This design was run with a modified .lib file in place of the original IHP SG13G2 PDK's. Gate delays, capacitances and power were changed (see the excerpt below), so these are not the results of the original IHP SG13G2. The PDK's .lef, .gds and wire RC files are unchanged.

$ cat config.mk
export PLATFORM = ihp-sg13g2
export DESIGN_NAME = regbank_driver
export DESIGN_NICKNAME = d
export VERILOG_FILES = /design/src/rtl/regbank_pkg.sv /design/src/rtl/regbank_driver.sv
export SDC_FILE = /design/constraint.sdc
export NUM_CORES = 1
export LEC_CHECK = 0
export BUFFER_PORTS_ARGS = -buffer_cell sg13g2_buf_2
export CAP_MARGIN = 0
export CORE_MARGIN = 20
export CORE_UTILIZATION = 55
export CTS_BUF_LIST = sg13g2_buf_4 sg13g2_buf_8 sg13g2_buf_16
export CTS_CLUSTER_DIAMETER = 100
export DETAILED_ROUTE_END_ITERATION = 7
export LIB_FILES = /design/modified/sg13g2_stdcell_typ_1p20V_25C.lib
export PLACE_DENSITY = 0.79
export SYNTH_ARGS = -nofsm -noshare
export SYNTH_HDL_FRONTEND = slang
export SYNTH_SLANG_ARGS = --single-unit
$ cat constraint.sdc
create_clock -name clk -period 1.5 [get_ports clk]
set_clock_uncertainty 0.05 [all_clocks]
set_input_delay 0.3 -clock clk [delete_from_list [all_inputs] [get_ports clk]]
set_output_delay 0.3 -clock clk [all_outputs]
set_load 0.01 [all_outputs]
$ cat src/rtl/regbank_pkg.sv
// rtl/regbank_pkg.sv - shared types and constants for the register-bank command driver
package regbank_pkg;
  localparam int W     = 8;
  localparam int AW    = 3;
  localparam int NREGS = 8;

  // Encodings 5-7 are deliberately left out; the driver rejects them as illegal.
  typedef enum logic [2:0] {
    OP_READ  = 3'd0,
    OP_WRITE = 3'd1,
    OP_ADD   = 3'd2,
    OP_COPY  = 3'd3,
    OP_SWAP  = 3'd4
  } op_e;

  typedef enum logic [2:0] {
    S_IDLE,
    S_EXEC,
    S_WR,
    S_WR2,
    S_SETTLE,
    S_RESP
  } state_e;
endpackage

$ cat src/rtl/regbank_driver.sv
// rtl/regbank_driver.sv - executes READ/WRITE/ADD/COPY/SWAP commands against an external register bank
module regbank_driver #(
  parameter int W  = 8,
  parameter int AW = 3
) (
  input  logic          clk,
  input  logic          rst,
  input  logic          cmd_valid,
  output logic          cmd_ready,
  input  logic [2:0]    cmd_op,
  input  logic [AW-1:0] cmd_ra,
  input  logic [AW-1:0] cmd_rb,
  input  logic [AW-1:0] cmd_rd,
  input  logic [W-1:0]  cmd_data,
  output logic          rsp_valid,
  input  logic          rsp_ready,
  output logic [W-1:0]  rsp_data,
  output logic          rsp_err,
  output logic          rsp_carry,
  output logic          we3,
  output logic [AW-1:0] wa3,
  output logic [W-1:0]  wd3,
  output logic [AW-1:0] ra1,
  output logic [AW-1:0] ra2,
  input  logic [W-1:0]  rd1,
  input  logic [W-1:0]  rd2
);
  import regbank_pkg::*;

  state_e        state, state_n;
  logic [2:0]    op_q;
  logic [AW-1:0] ra_q, rb_q, rd_q;
  logic [W-1:0]  data_q, op_a, op_b;
  logic          exec_err;
  logic [W-1:0]  exec_val;
  logic [W:0]    settle_val;

  // First-write value with the ADD carry in the top bit.
  function automatic logic [W:0] write_value(input logic [2:0] op, input logic [W-1:0] imm,
                                             input logic [W-1:0] a, input logic [W-1:0] b);
    logic [W:0] r;
    r = '0;
    case (op)
      OP_WRITE: r = {1'b0, imm};
      OP_ADD:   r = {1'b0, a} + {1'b0, b};
      OP_COPY:  r = {1'b0, a};
      OP_SWAP:  r = {1'b0, b};
      default:  r = '0;
    endcase
    return r;
  endfunction

  // Register 0 is read-only zero, so any write aimed at it is refused up front.
  always_comb begin
    exec_err = (op_q > OP_SWAP)
             || ((op_q == OP_WRITE || op_q == OP_ADD || op_q == OP_COPY) && rd_q == '0)
             || (op_q == OP_SWAP && (ra_q == '0 || rb_q == '0));
    exec_val   = W'(write_value(op_q, data_q, rd1, rd2));
    settle_val = write_value(op_q, data_q, op_a, op_b);
  end

  always_ff @(posedge clk or negedge rst) begin
    if (!rst) state <= S_IDLE;
    else      state <= state_n;
  end

  always_comb begin
    state_n = state;
    case (state)
      S_IDLE:   if (cmd_valid) state_n = S_EXEC;
      S_EXEC:   state_n = (op_q == OP_READ || exec_err) ? S_RESP : S_WR;
      S_WR:     state_n = (op_q == OP_SWAP) ? S_WR2 : S_SETTLE;
      S_WR2:    state_n = S_SETTLE;
      S_SETTLE: state_n = S_RESP;
      S_RESP:   if (rsp_ready) state_n = S_IDLE;
      default:  state_n = S_IDLE;
    endcase
  end

  always_comb begin
    cmd_ready = rst && (state == S_IDLE);
    rsp_valid = (state == S_RESP);
  end

  // Bank-side outputs are decided one edge ahead from state_n so they leave registered.
  always_ff @(posedge clk or negedge rst) begin
    if (!rst) begin
      op_q <= '0; ra_q <= '0; rb_q <= '0; rd_q <= '0; data_q <= '0;
      op_a <= '0; op_b <= '0;
      rsp_data <= '0; rsp_err <= 1'b0; rsp_carry <= 1'b0;
      we3 <= 1'b0; wa3 <= '0; wd3 <= '0; ra1 <= '0; ra2 <= '0;
    end else begin
      if (state == S_IDLE && cmd_valid) begin
        op_q   <= cmd_op;
        ra_q   <= cmd_ra;
        rb_q   <= cmd_rb;
        rd_q   <= cmd_rd;
        data_q <= cmd_data;
        ra1    <= cmd_ra;
        ra2    <= cmd_rb;
      end
      if (state == S_EXEC) begin
        op_a      <= rd1;
        op_b      <= rd2;
        rsp_err   <= exec_err;
        rsp_carry <= 1'b0;
        rsp_data  <= (op_q == OP_READ) ? rd1 : '0;
      end
      we3 <= (state_n == S_WR) || (state_n == S_WR2);
      if (state_n == S_WR) begin
        wa3 <= (op_q == OP_SWAP) ? ra_q : rd_q;
        wd3 <= exec_val;
      end else if (state_n == S_WR2) begin
        wa3 <= rb_q;
        wd3 <= op_a;
      end
      if (state_n == S_SETTLE) begin
        rsp_data  <= settle_val[W-1:0];
        rsp_carry <= settle_val[W];
      end
    end
  end
endmodule

$ cat ihp-sg13g2_excerpts/config.mk
# Excerpt of ihp-sg13g2/config.mk
# The design's config.mk overrides what is set with ?=.
export DONT_USE_CELLS += \
sg13g2_lgcp_1 \
sg13g2_sighold \
sg13g2_slgcp_1 \
sg13g2_dfrbp_2
export IO_PLACER_V ?= Metal2
export IO_PLACER_H ?= Metal3
export CORE_MARGIN ?= 17.5
export PLACE_DENSITY ?= 0.65
export MIN_ROUTING_LAYER    ?= Metal2
export MAX_ROUTING_LAYER    ?= Metal5
$ cat ihp-sg13g2_excerpts/tech.lef
# Excerpt of ihp-sg13g2/lef/sg13g2_tech.lef
LAYER Metal2
  TYPE ROUTING ;
  DIRECTION VERTICAL ;
  PITCH 0.48 ;
  WIDTH 0.20 ;
END Metal2
LAYER Metal3
  TYPE ROUTING ;
  DIRECTION HORIZONTAL ;
  PITCH 0.42 ;
  WIDTH 0.20 ;
END Metal3
LAYER Metal4
  TYPE ROUTING ;
  DIRECTION VERTICAL ;
  PITCH 0.48 ;
  WIDTH 0.20 ;
END Metal4
LAYER Metal5
  TYPE ROUTING ;
  DIRECTION HORIZONTAL ;
  PITCH 0.42 ;
  WIDTH 0.20 ;
END Metal5
# Excerpt of ihp-sg13g2/lef/sg13g2_stdcell.lef
SITE CoreSite
  CLASS CORE ;
  SIZE 0.48 BY 3.78 ;
END CoreSite
$ cat ihp-sg13g2_excerpts/setRC.tcl
# Excerpt of ihp-sg13g2/setRC.tcl
# kohm/um and pF/um, for estimates until the routed wires are extracted.
set_layer_rc -layer Metal2 -resistance 2.53519E-03 -capacitance 1.69121E-04
set_layer_rc -layer Metal3 -resistance 1.54329E-03 -capacitance 1.82832E-04
set_layer_rc -layer Metal4 -resistance 6.31424E-04 -capacitance 1.66454E-04
set_layer_rc -layer Metal5 -resistance 6.84051E-04 -capacitance 8.57431E-05
set_wire_rc -signal -resistance 2.07259E-03 -capacitance 1.73072E-04
set_wire_rc -clock -resistance 2.48603E-03 -capacitance 1.44812E-04
$ cat ihp-sg13g2_excerpts/modified/cells.lib
/* modified .lib: these are not the original PDK's values */
/* Excerpt of the modified library that the flow read. It holds, for a selection of cell families,
   the type with the most instances after synthesis. Some cells of the worst setup path after layout
   are included. Delay tables are given for some arcs of that path, cut to the rows and columns near
   its slews and loads. Further tables are examples, with their first few index points only.
   Everything else is left out. */
/* /design/modified/sg13g2_stdcell_typ_1p20V_25C.lib (modified) */
library (sg13g2_stdcell_typ_1p20V_25C) {
  delay_model : table_lookup;
  capacitive_load_unit (1,pf);
  leakage_power_unit : "1pW";
  time_unit : "1ns";
  voltage_unit : "1V";
  nom_voltage : 1.2;
  power_lut_template (POWER_7x7ds1) {
    variable_1 : input_transition_time;
    variable_2 : total_output_net_capacitance;
  }
  lu_table_template (TIMING_DELAY_7x7ds1) {
    variable_1 : input_net_transition;
    variable_2 : total_output_net_capacitance;
  }
  power_lut_template (passive_POWER_7x1ds1) {
    variable_1 : input_transition_time;
  }
  cell (sg13g2_a21oi_1) {
    area : 9.072;
    cell_leakage_power : 198.045;
    pin (Y) {
      direction : "output";
      function : "!((A1*A2)+B1)";
      timing () {
        related_pin : "A1";
        timing_sense : negative_unate;
        timing_type : combinational;
        cell_rise (TIMING_DELAY_7x7ds1) {
          index_1 ("0.0186, 0.0966, 0.174");
          index_2 ("0.001, 0.0234, 0.039");
          values ( \
            "0.0492557, 0.187638, 0.282173", \
            "0.0762802, 0.22172, 0.3167", \
            "0.0910734, 0.250375, 0.346563" \
          );
        }
      }
    }
    pin (A1) {
      direction : "input";
      capacitance : 0.00313448;
    }
    pin (A2) {
      direction : "input";
      capacitance : 0.00317147;
    }
    pin (B1) {
      direction : "input";
      capacitance : 0.00299342;
    }
  }
  cell (sg13g2_and2_1) {
    area : 9.072;
    cell_leakage_power : 159.628;
    pin (X) {
      direction : "output";
      function : "(A*B)";
      timing () {
        related_pin : "B";
        timing_sense : positive_unate;
        timing_type : combinational;
        cell_rise (TIMING_DELAY_7x7ds1) {
          index_1 ("0.0966, 0.174, 0.3294");
          index_2 ("0.001, 0.0234");
          values ( \
            "0.112978, 0.19027", \
            "0.136375, 0.214996", \
            "0.170123, 0.251546" \
          );
        }
      }
    }
    pin (A) {
      direction : "input";
      capacitance : 0.00353416;
    }
    pin (B) {
      direction : "input";
      capacitance : 0.00352521;
    }
  }
  cell (sg13g2_buf_1) {
    area : 7.2576;
    cell_leakage_power : 218.428;
    pin (X) {
      direction : "output";
      function : "A";
    }
    pin (A) {
      direction : "input";
      capacitance : 0.00228602;
    }
  }
  cell (sg13g2_buf_2) {
    area : 9.072;
    pin (X) {
      direction : "output";
      function : "A";
      timing () {
        related_pin : "A";
        timing_sense : positive_unate;
        timing_type : combinational;
        cell_rise (TIMING_DELAY_7x7ds1) {
          index_1 ("0.0186, 0.0966");
          index_2 ("0.001, 0.0468");
          values ( \
            "0.0527042, 0.11863", \
            "0.0878979, 0.15484" \
          );
        }
      }
    }
    pin (A) {
      direction : "input";
      capacitance : 0.00264545;
    }
  }
  cell (sg13g2_dfrbpq_1) {
    area : 48.9888;
    cell_leakage_power : 730.038;
    pin (Q) {
      direction : "output";
      function : "IQ";
      timing () {
        related_pin : "CLK";
        timing_sense : non_unate;
        timing_type : rising_edge;
        cell_fall (TIMING_DELAY_7x7ds1) {
          index_1 ("0.0186, 0.0966");
          index_2 ("0.0234, 0.039, 0.0648");
          values ( \
            "0.1422, 0.165737, 0.204584", \
            "0.16786, 0.19149, 0.230317" \
          );
        }
      }
    }
    pin (CLK) {
      direction : "input";
      capacitance : 0.0034621;
      internal_power () {
        rise_power (passive_POWER_7x1ds1) {
          index_1 ("0.0186, 0.0966");
          values ( \
            "0.00640714, 0.00618309" \
          );
        }
      }
    }
    pin (D) {
      direction : "input";
      capacitance : 0.00177452;
    }
    pin (RESET_B) {
      direction : "input";
      capacitance : 0.00635832;
    }
    ff (IQ,IQN) {
      clear : "RESET_B'";
      clocked_on : "CLK";
      next_state : "D";
    }
  }
  cell (sg13g2_inv_1) {
    area : 5.4432;
    cell_leakage_power : 64.8933;
    pin (Y) {
      direction : "output";
      function : "!(A)";
      timing () {
        related_pin : "A";
        timing_sense : negative_unate;
        timing_type : combinational;
        cell_rise (TIMING_DELAY_7x7ds1) {
          index_1 ("0.0186, 0.0966, 0.174");
          index_2 ("0.001, 0.0234, 0.039");
          values ( \
            "0.0172743, 0.0713134, 0.107635", \
            "0.0334601, 0.106998, 0.144767", \
            "0.0415458, 0.135265, 0.177439" \
          );
        }
      }
    }
    pin (A) {
      direction : "input";
      capacitance : 0.00260938;
    }
  }
  cell (sg13g2_mux2_1) {
    area : 18.144;
    cell_leakage_power : 290.68;
    pin (X) {
      direction : "output";
      function : "(!S*A0)+(S*A1)";
      timing () {
        related_pin : "A0";
        timing_sense : positive_unate;
        timing_type : combinational;
        cell_rise (TIMING_DELAY_7x7ds1) {
          index_1 ("0.0186, 0.0966, 0.174");
          index_2 ("0.001, 0.0234");
          values ( \
            "0.0466575, 0.0883638", \
            "0.0676308, 0.109534", \
            "0.081903, 0.124333" \
          );
        }
      }
      internal_power () {
        related_pin : "S";
        rise_power (POWER_7x7ds1) {
          index_1 ("0.0186, 0.0966, 0.174");
          index_2 ("0.001, 0.0234, 0.039");
          values ( \
            "0.00943984, 0.00983566, 0.00986426", \
            "0.00934485, 0.0097206, 0.00978134", \
            "0.0093124, 0.00961452, 0.00967858" \
          );
        }
      }
    }
    pin (A0) {
      direction : "input";
      capacitance : 0.00294738;
    }
    pin (A1) {
      direction : "input";
      capacitance : 0.00305769;
    }
    pin (S) {
      direction : "input";
      capacitance : 0.00535333;
    }
  }
  cell (sg13g2_nand2_1) {
    area : 7.2576;
    cell_leakage_power : 139.742;
    pin (Y) {
      direction : "output";
      function : "!(A*B)";
      timing () {
        related_pin : "A";
        timing_sense : negative_unate;
        timing_type : combinational;
        cell_rise (TIMING_DELAY_7x7ds1) {
          index_1 ("0.0186, 0.0966, 0.174");
          index_2 ("0.001, 0.0234");
          values ( \
            "0.0233995, 0.0894661", \
            "0.0450168, 0.133398", \
            "0.0558047, 0.168207" \
          );
        }
      }
    }
    pin (A) {
      direction : "input";
      capacitance : 0.00375171;
    }
    pin (B) {
      direction : "input";
      capacitance : 0.00387156;
    }
  }
  cell (sg13g2_nor2_1) {
    area : 7.2576;
    cell_leakage_power : 184.09;
    pin (Y) {
      direction : "output";
      function : "!(A+B)";
    }
    pin (A) {
      direction : "input";
      capacitance : 0.00316231;
    }
    pin (B) {
      direction : "input";
      capacitance : 0.00303582;
    }
  }
  cell (sg13g2_nor3_1) {
    area : 9.072;
    pin (Y) {
      direction : "output";
      function : "!(A+B+C)";
      timing () {
        related_pin : "A";
        timing_sense : negative_unate;
        timing_type : combinational;
        cell_rise (TIMING_DELAY_7x7ds1) {
          index_1 ("0.0966, 0.174, 0.3294");
          index_2 ("0.001, 0.0234");
          values ( \
            "0.0849422, 0.251477", \
            "0.0978329, 0.269487", \
            "0.115062, 0.302137" \
          );
        }
      }
    }
    pin (A) {
      direction : "input";
      capacitance : 0.00313142;
    }
    pin (B) {
      direction : "input";
      capacitance : 0.00314315;
    }
    pin (C) {
      direction : "input";
      capacitance : 0.00301471;
    }
  }
  cell (sg13g2_o21ai_1) {
    area : 9.072;
    cell_leakage_power : 206.423;
    pin (Y) {
      direction : "output";
      function : "!((A1+A2)*B1)";
      timing () {
        related_pin : "A1";
        timing_sense : negative_unate;
        timing_type : combinational;
        cell_rise (TIMING_DELAY_7x7ds1) {
          index_1 ("0.0186, 0.0966");
          index_2 ("0.001, 0.0234, 0.039");
          values ( \
            "0.0447838, 0.14983, 0.221759", \
            "0.0638834, 0.171541, 0.24366" \
          );
        }
      }
    }
    pin (A1) {
      direction : "input";
      capacitance : 0.00404586;
    }
    pin (A2) {
      direction : "input";
      capacitance : 0.00400872;
    }
    pin (B1) {
      direction : "input";
      capacitance : 0.00385156;
    }
  }
  cell (sg13g2_or2_1) {
    area : 9.072;
    cell_leakage_power : 247.024;
    pin (X) {
      direction : "output";
      function : "(A+B)";
      timing () {
        related_pin : "A";
        timing_sense : positive_unate;
        timing_type : combinational;
        cell_rise (TIMING_DELAY_7x7ds1) {
          index_1 ("0.0186, 0.0966, 0.174");
          index_2 ("0.001, 0.0234");
          values ( \
            "0.03382, 0.0734046", \
            "0.0561182, 0.0960168", \
            "0.0704982, 0.110918" \
          );
        }
      }
    }
    pin (A) {
      direction : "input";
      capacitance : 0.00254281;
    }
    pin (B) {
      direction : "input";
      capacitance : 0.00236603;
    }
  }
  cell (sg13g2_xnor2_1) {
    area : 14.5152;
    cell_leakage_power : 235.668;
    pin (Y) {
      direction : "output";
      function : "!(A^B)";
      timing () {
        related_pin : "A";
        timing_sense : non_unate;
        timing_type : combinational;
        cell_rise (TIMING_DELAY_7x7ds1) {
          index_1 ("0.0186, 0.0966");
          index_2 ("0.001, 0.0234");
          values ( \
            "0.041341, 0.141675", \
            "0.0622727, 0.166123" \
          );
        }
      }
      internal_power () {
        related_pin : "B";
        rise_power (POWER_7x7ds1) {
          index_1 ("0.0186, 0.0966");
          index_2 ("0.001, 0.0234");
          values ( \
            "0.00755693, 0.00752552", \
            "0.0072366, 0.00738636" \
          );
        }
      }
    }
    pin (A) {
      direction : "input";
      capacitance : 0.00618397;
    }
    pin (B) {
      direction : "input";
      capacitance : 0.00559714;
    }
  }
}
The following results are with the modified .lib, not the original.
## The excerpt's cells in the synthesized netlist

Cells by type:

| library cell | number | area (µm²) |
|---|---|---|
| dfrbpq_1 | 60 | 2939.3 |
| mux2_1 | 47 | 852.8 |
| nor2_1 | 29 | 210.5 |
| o21ai_1 | 27 | 244.9 |
| buf_1 | 26 | 188.7 |
| a21oi_1 | 25 | 226.8 |
| nand2_1 | 25 | 181.4 |
| xnor2_1 | 22 | 319.3 |
| and2_1 | 12 | 108.9 |
| inv_1 | 12 | 65.3 |
| nor3_1 | 8 | 72.6 |
| or2_1 | 8 | 72.6 |
| buf_2 | 6 | 54.4 |
| other types (20) | 104 | 1255.0 |
| total | 411 | 6792.5 |

## Slew, load and delay along the final worst setup path

Loads are pin plus wire capacitance. Wire resistance can move a delay away from a plain table lookup.

- Kind: register -> output
- Clock arrival at the launching flip-flop: 0.4241 ns

Arcs:

| library cell | timing arc | transitions | wire delay to the input (ns) | slew at the input (ns) | fanout | load (pF) | cell delay (ns) |
|---|---|---|---|---|---|---|---|
| dfrbpq_1 | CLK to Q | rise to fall | 0.0000 | 0.0318 | 7 | 0.0460 | 0.1803 |
| nor3_1 | A to Y | fall to rise | 0.0006 | 0.0992 | 2 | 0.0155 | 0.1933 |
| and2_1 | B to X | rise to rise | 0.0002 | 0.1873 | 1 | 0.0068 | 0.1596 |
| buf_2 | A to X | rise to rise | 0.0001 | 0.0479 | 1 | 0.0150 | 0.0861 |

- Arrival time: 1.0445 ns
- Required time: 1.1500 ns
- Setup slack: 0.1055 ns

The following results are with the modified .lib, not the original.
==> impl_metrics.yaml <==
critical_path:
  path_buf_inv: 1
  reg2reg_from: "op_q[1]$_DFFE_PN0P_"
  endpoint_kind: "output port"
  cp_data_arrival_time_ps: 1040
  criticalPathCategory: "register to output port"
  r2r_slack_ps: 110
  cp_cell_sequence: "nor3_1 > and2_1 > buf_2"
  cp-start-kind: "register"
  required_ps: 1150
  critPathTopFamily: "simple AND/OR/NAND/NOR gates"
  worstRegToRegCells: 7
  worstSetupPathDepth: 3
  critPathSlowestCell: "nor3_1"
  reg2reg_to: "wd3[6]$_DFFE_PN0P_"
  cpPeakStageDelay_ps: 190
  cp_max_fo: 7
clock_tree:
  cts-root-buf: "buf_4"
  clock-sinks: 60
  clockBufferDepth: 2
  path_clk_slew_ps: 30
  clk_latency_ps: 430
  h-tree-depth: 4
  cts_buffers: 17
  cts_tree: "done"
sta:
  fin_hold_ws_ps: 49.4
  min_period_ps: 1390
  final.setup.tns_ps: 0
  drv_fanout: 1
  maxSlewHeadroom_pct: 87.6
  finalHoldViolCount: 0
  setup_viol: 0
  rsz0062_at_grt: "false"
  max_freq_ghz: 0.717
  worstMarginPinSlew_ps: 310
  post-route-period-util_pct: 93.0
  maxSlewViolCount: 0
placed_design:
  dp_hpwl_mm: 11.3
  io_buffers: 69
  gp_congestion: 0.540
global_route:
  grt_usage_pct: 10.1
  antenna_found_initial: 0
  grt_pass1_wl_mm: 24.7
  grt_pass1_vias: 3535
  grt_max_degree: 17
  overflow: 0
die:
  core_area_sq_mm: 0.0117
  n_tap_cell: 0
  dieHeight_um: 151
  rows: 28
  fp.dieW_um: 151
  pin_count: 70
  initial_utilization_pct: 57.9
  fp.dieArea_sq_mm: 0.0228
route:
  metal3_length_mm: 6.82
  metal4_length_mm: 1.03
  drt_iter0_drc: 277
  wirelength_mm: 16.2
  wl_per_cell_um: 30.1
  via_per_inst: 6.61
  route.antenna.remaining_nets: 0
  drc_errors: 0
  num_vias: 3554
  highest_layer: "Metal5"
  routedLengthmetal2_mm: 8.29
  firstDrtPassIters: 4
power_and_ir_drop:
  swShare_pct: 36.5
  p_per_area_mw_per_mm2: 928
  p_leak_nw: 472
  ir_drop_mv: 9.52
  p_clk_share_pct: 29.0
  switchingPower_mw: 2.95
  total_power_mw: 8.09
  p_comb_share_pct: 40.4
  intPower_mw: 5.14
  seqPwrFrac_pct: 30.6
cells_and_area:
  area_delta_synth_final_pct: 28.4
  drive_gt1_share_pct: 19.5
  fin_nets: 576
  antenna_cells: 0
  utilization_pct: 74.4
yosys:
  synth_cells: 411
  synth_area_sq_mm: 0.00679
  synth_fp_nets: 451
  ys.warnings.count: 1
  ys_seq_elements: 60
  yosysTopAreaCell: "dfrbpq_1"
  ys_types: 33
  avgSynthCellArea_sq_um: 16.5
  synth.area.top_cells: "dfrbpq_1, mux2_1, xnor2_1"
  synth_flop_cell: "dfrbpq_1"
  yosys.area.top_type_share_pct: 43.3
  yosysSeqAreaShare_pct: 43.3
min_path:
  hp-class: "primary input to asynchronous set/reset pin"
run_status:
  violations: "fanout limit"
  status: "finished, violations left"
run:
  cap_violations: 0
[stage by stage]
| stage | area (sq um) | instances | setup slack (ps) |
|---|---|---|---|
| after detailed placement | 7370 | 483 | 90.8 |
| after global placement | 7370 | 483 | 109 |
| after floorplan | 6790 | 411 | 221 |
| after CTS | 8670 | 535 | 127 |
| final | 8730 | 538 | 106 |
| after global routing | 8730 | 538 | 14.2 |
[state kept, by name, summed over array words and instances, names as in the netlist, 8 cells and up]
name / flops
op_b: 8
op_a: 8
rsp_data: 8
data_q: 8
wd3: 8
[what timing repair did]
item,in CTS,in global routing
resized for setup,0,1
setup buffers,0,0
endpoints found under the setup margin,0,2
hold buffers,31,3
hold endpoints to repair,31,3
[worst max path at each step]
stage | from | endpoint | slack (ps)
floorplan | rd1[1] | wd3[6]$_DFFE_PN0P_ | 220
global placement | rd1[1] | wd3[6]$_DFFE_PN0P_ | 110
detailed placement | rd1[1] | wd3[6]$_DFFE_PN0P_ | 90
CTS | op_q[1]$_DFFE_PN0P_ | wd3[6]$_DFFE_PN0P_ | 130
global route | op_q[1]$_DFFE_PN0P_ | wd3[6]$_DFFE_PN0P_ | 10
finish | state[0]$_DFF_PN0_ | cmd_ready | 110
[final cells by class]
| cell class | count | area [sq um] |
|---|---|---|
| timing repair buffer | 142 | 1470 |
| clock buffer | 21 | 798 |
| multi-input combinational | 303 | 3450 |
| fill | 496 | 3010 |
| inverter | 12 | 65.3 |
| sequential | 60 | 2940 |
[logic make-up (layout without fill, tap and decap cells)]
kind of cell | after synthesis | count (layout) | share of synthesized area, %
AO/OA/AOI/OAI | 93 | 93 | 14.5
XOR/XNOR | 27 | 27 | 5.77
buffers and inverters | 48 | 175 | 5.98
flip-flops | 60 | 60 | 43.3
multiplexers | 47 | 47 | 12.6
AND/OR/NAND/NOR | 136 | 136 | 17.9
[synth_stat cells (3+ instances only)]
cell and n:
nand2_1 25, nand2b_1 5, a21o_1 11, nor2_1 29
or2_1 8, nor2_2 3, xnor2_1 22, buf_2 6
nor2b_1 14, a221oi_1 12, nand4_1 7, nand2_2 4
nor3_1 8, a21oi_1 25, and2_1 12, a22oi_1 16
dfrbpq_1 60, mux2_1 47, or3_1 3, nand3_1 9
o21ai_1 27, buf_1 26, and3_1 4, inv_1 12
xor2_1 5
[cell usage in the layout, fill, tap and decap left out, drive strengths merged]
| cell | instances |
|---|---|
| nand3 | 9 |
| nand2 | 29 |
| xnor2 | 22 |
| nand2b | 5 |
| a21oi | 27 |
| nor4 | 2 |
| a21o | 11 |
| nor3 | 8 |
| nor2b | 14 |
| or3 | 3 |
| nand4 | 7 |
| or2 | 8 |
| o21ai | 27 |
| nand3b | 2 |
| and2 | 12 |
| buf | 129 |
| a22oi | 16 |
| nor2 | 32 |
| xor2 | 5 |
| or4 | 1 |
| dlygate4sd3 | 34 |
| and3 | 4 |
| inv | 12 |
| dfrbpq | 60 |
| a221oi | 12 |
| mux2 | 47 |
[metal layers]
metal	vias up	GRT usage, %
Metal2	1635	26.8
Metal1	1740	-
Metal5	-	0
Metal3	174	14.7
Metal4	5	0.102
[power groups by stage]
stage / Combinational, mW / Sequential, mW / Clock, mW
2_1_floorplan: 2.54 / 2.19 / 0
3_3_place_gp: 3.05 / 2.43 / 0
3_5_place_dp: 3.13 / 2.46 / 0
4_1_cts: 3.22 / 2.46 / 2.36
5_1_grt: 3.55 / 2.56 / 2.45
6_report: 3.27 / 2.48 / 2.35
No activity file was read; power rests on OpenSTA's default activity.
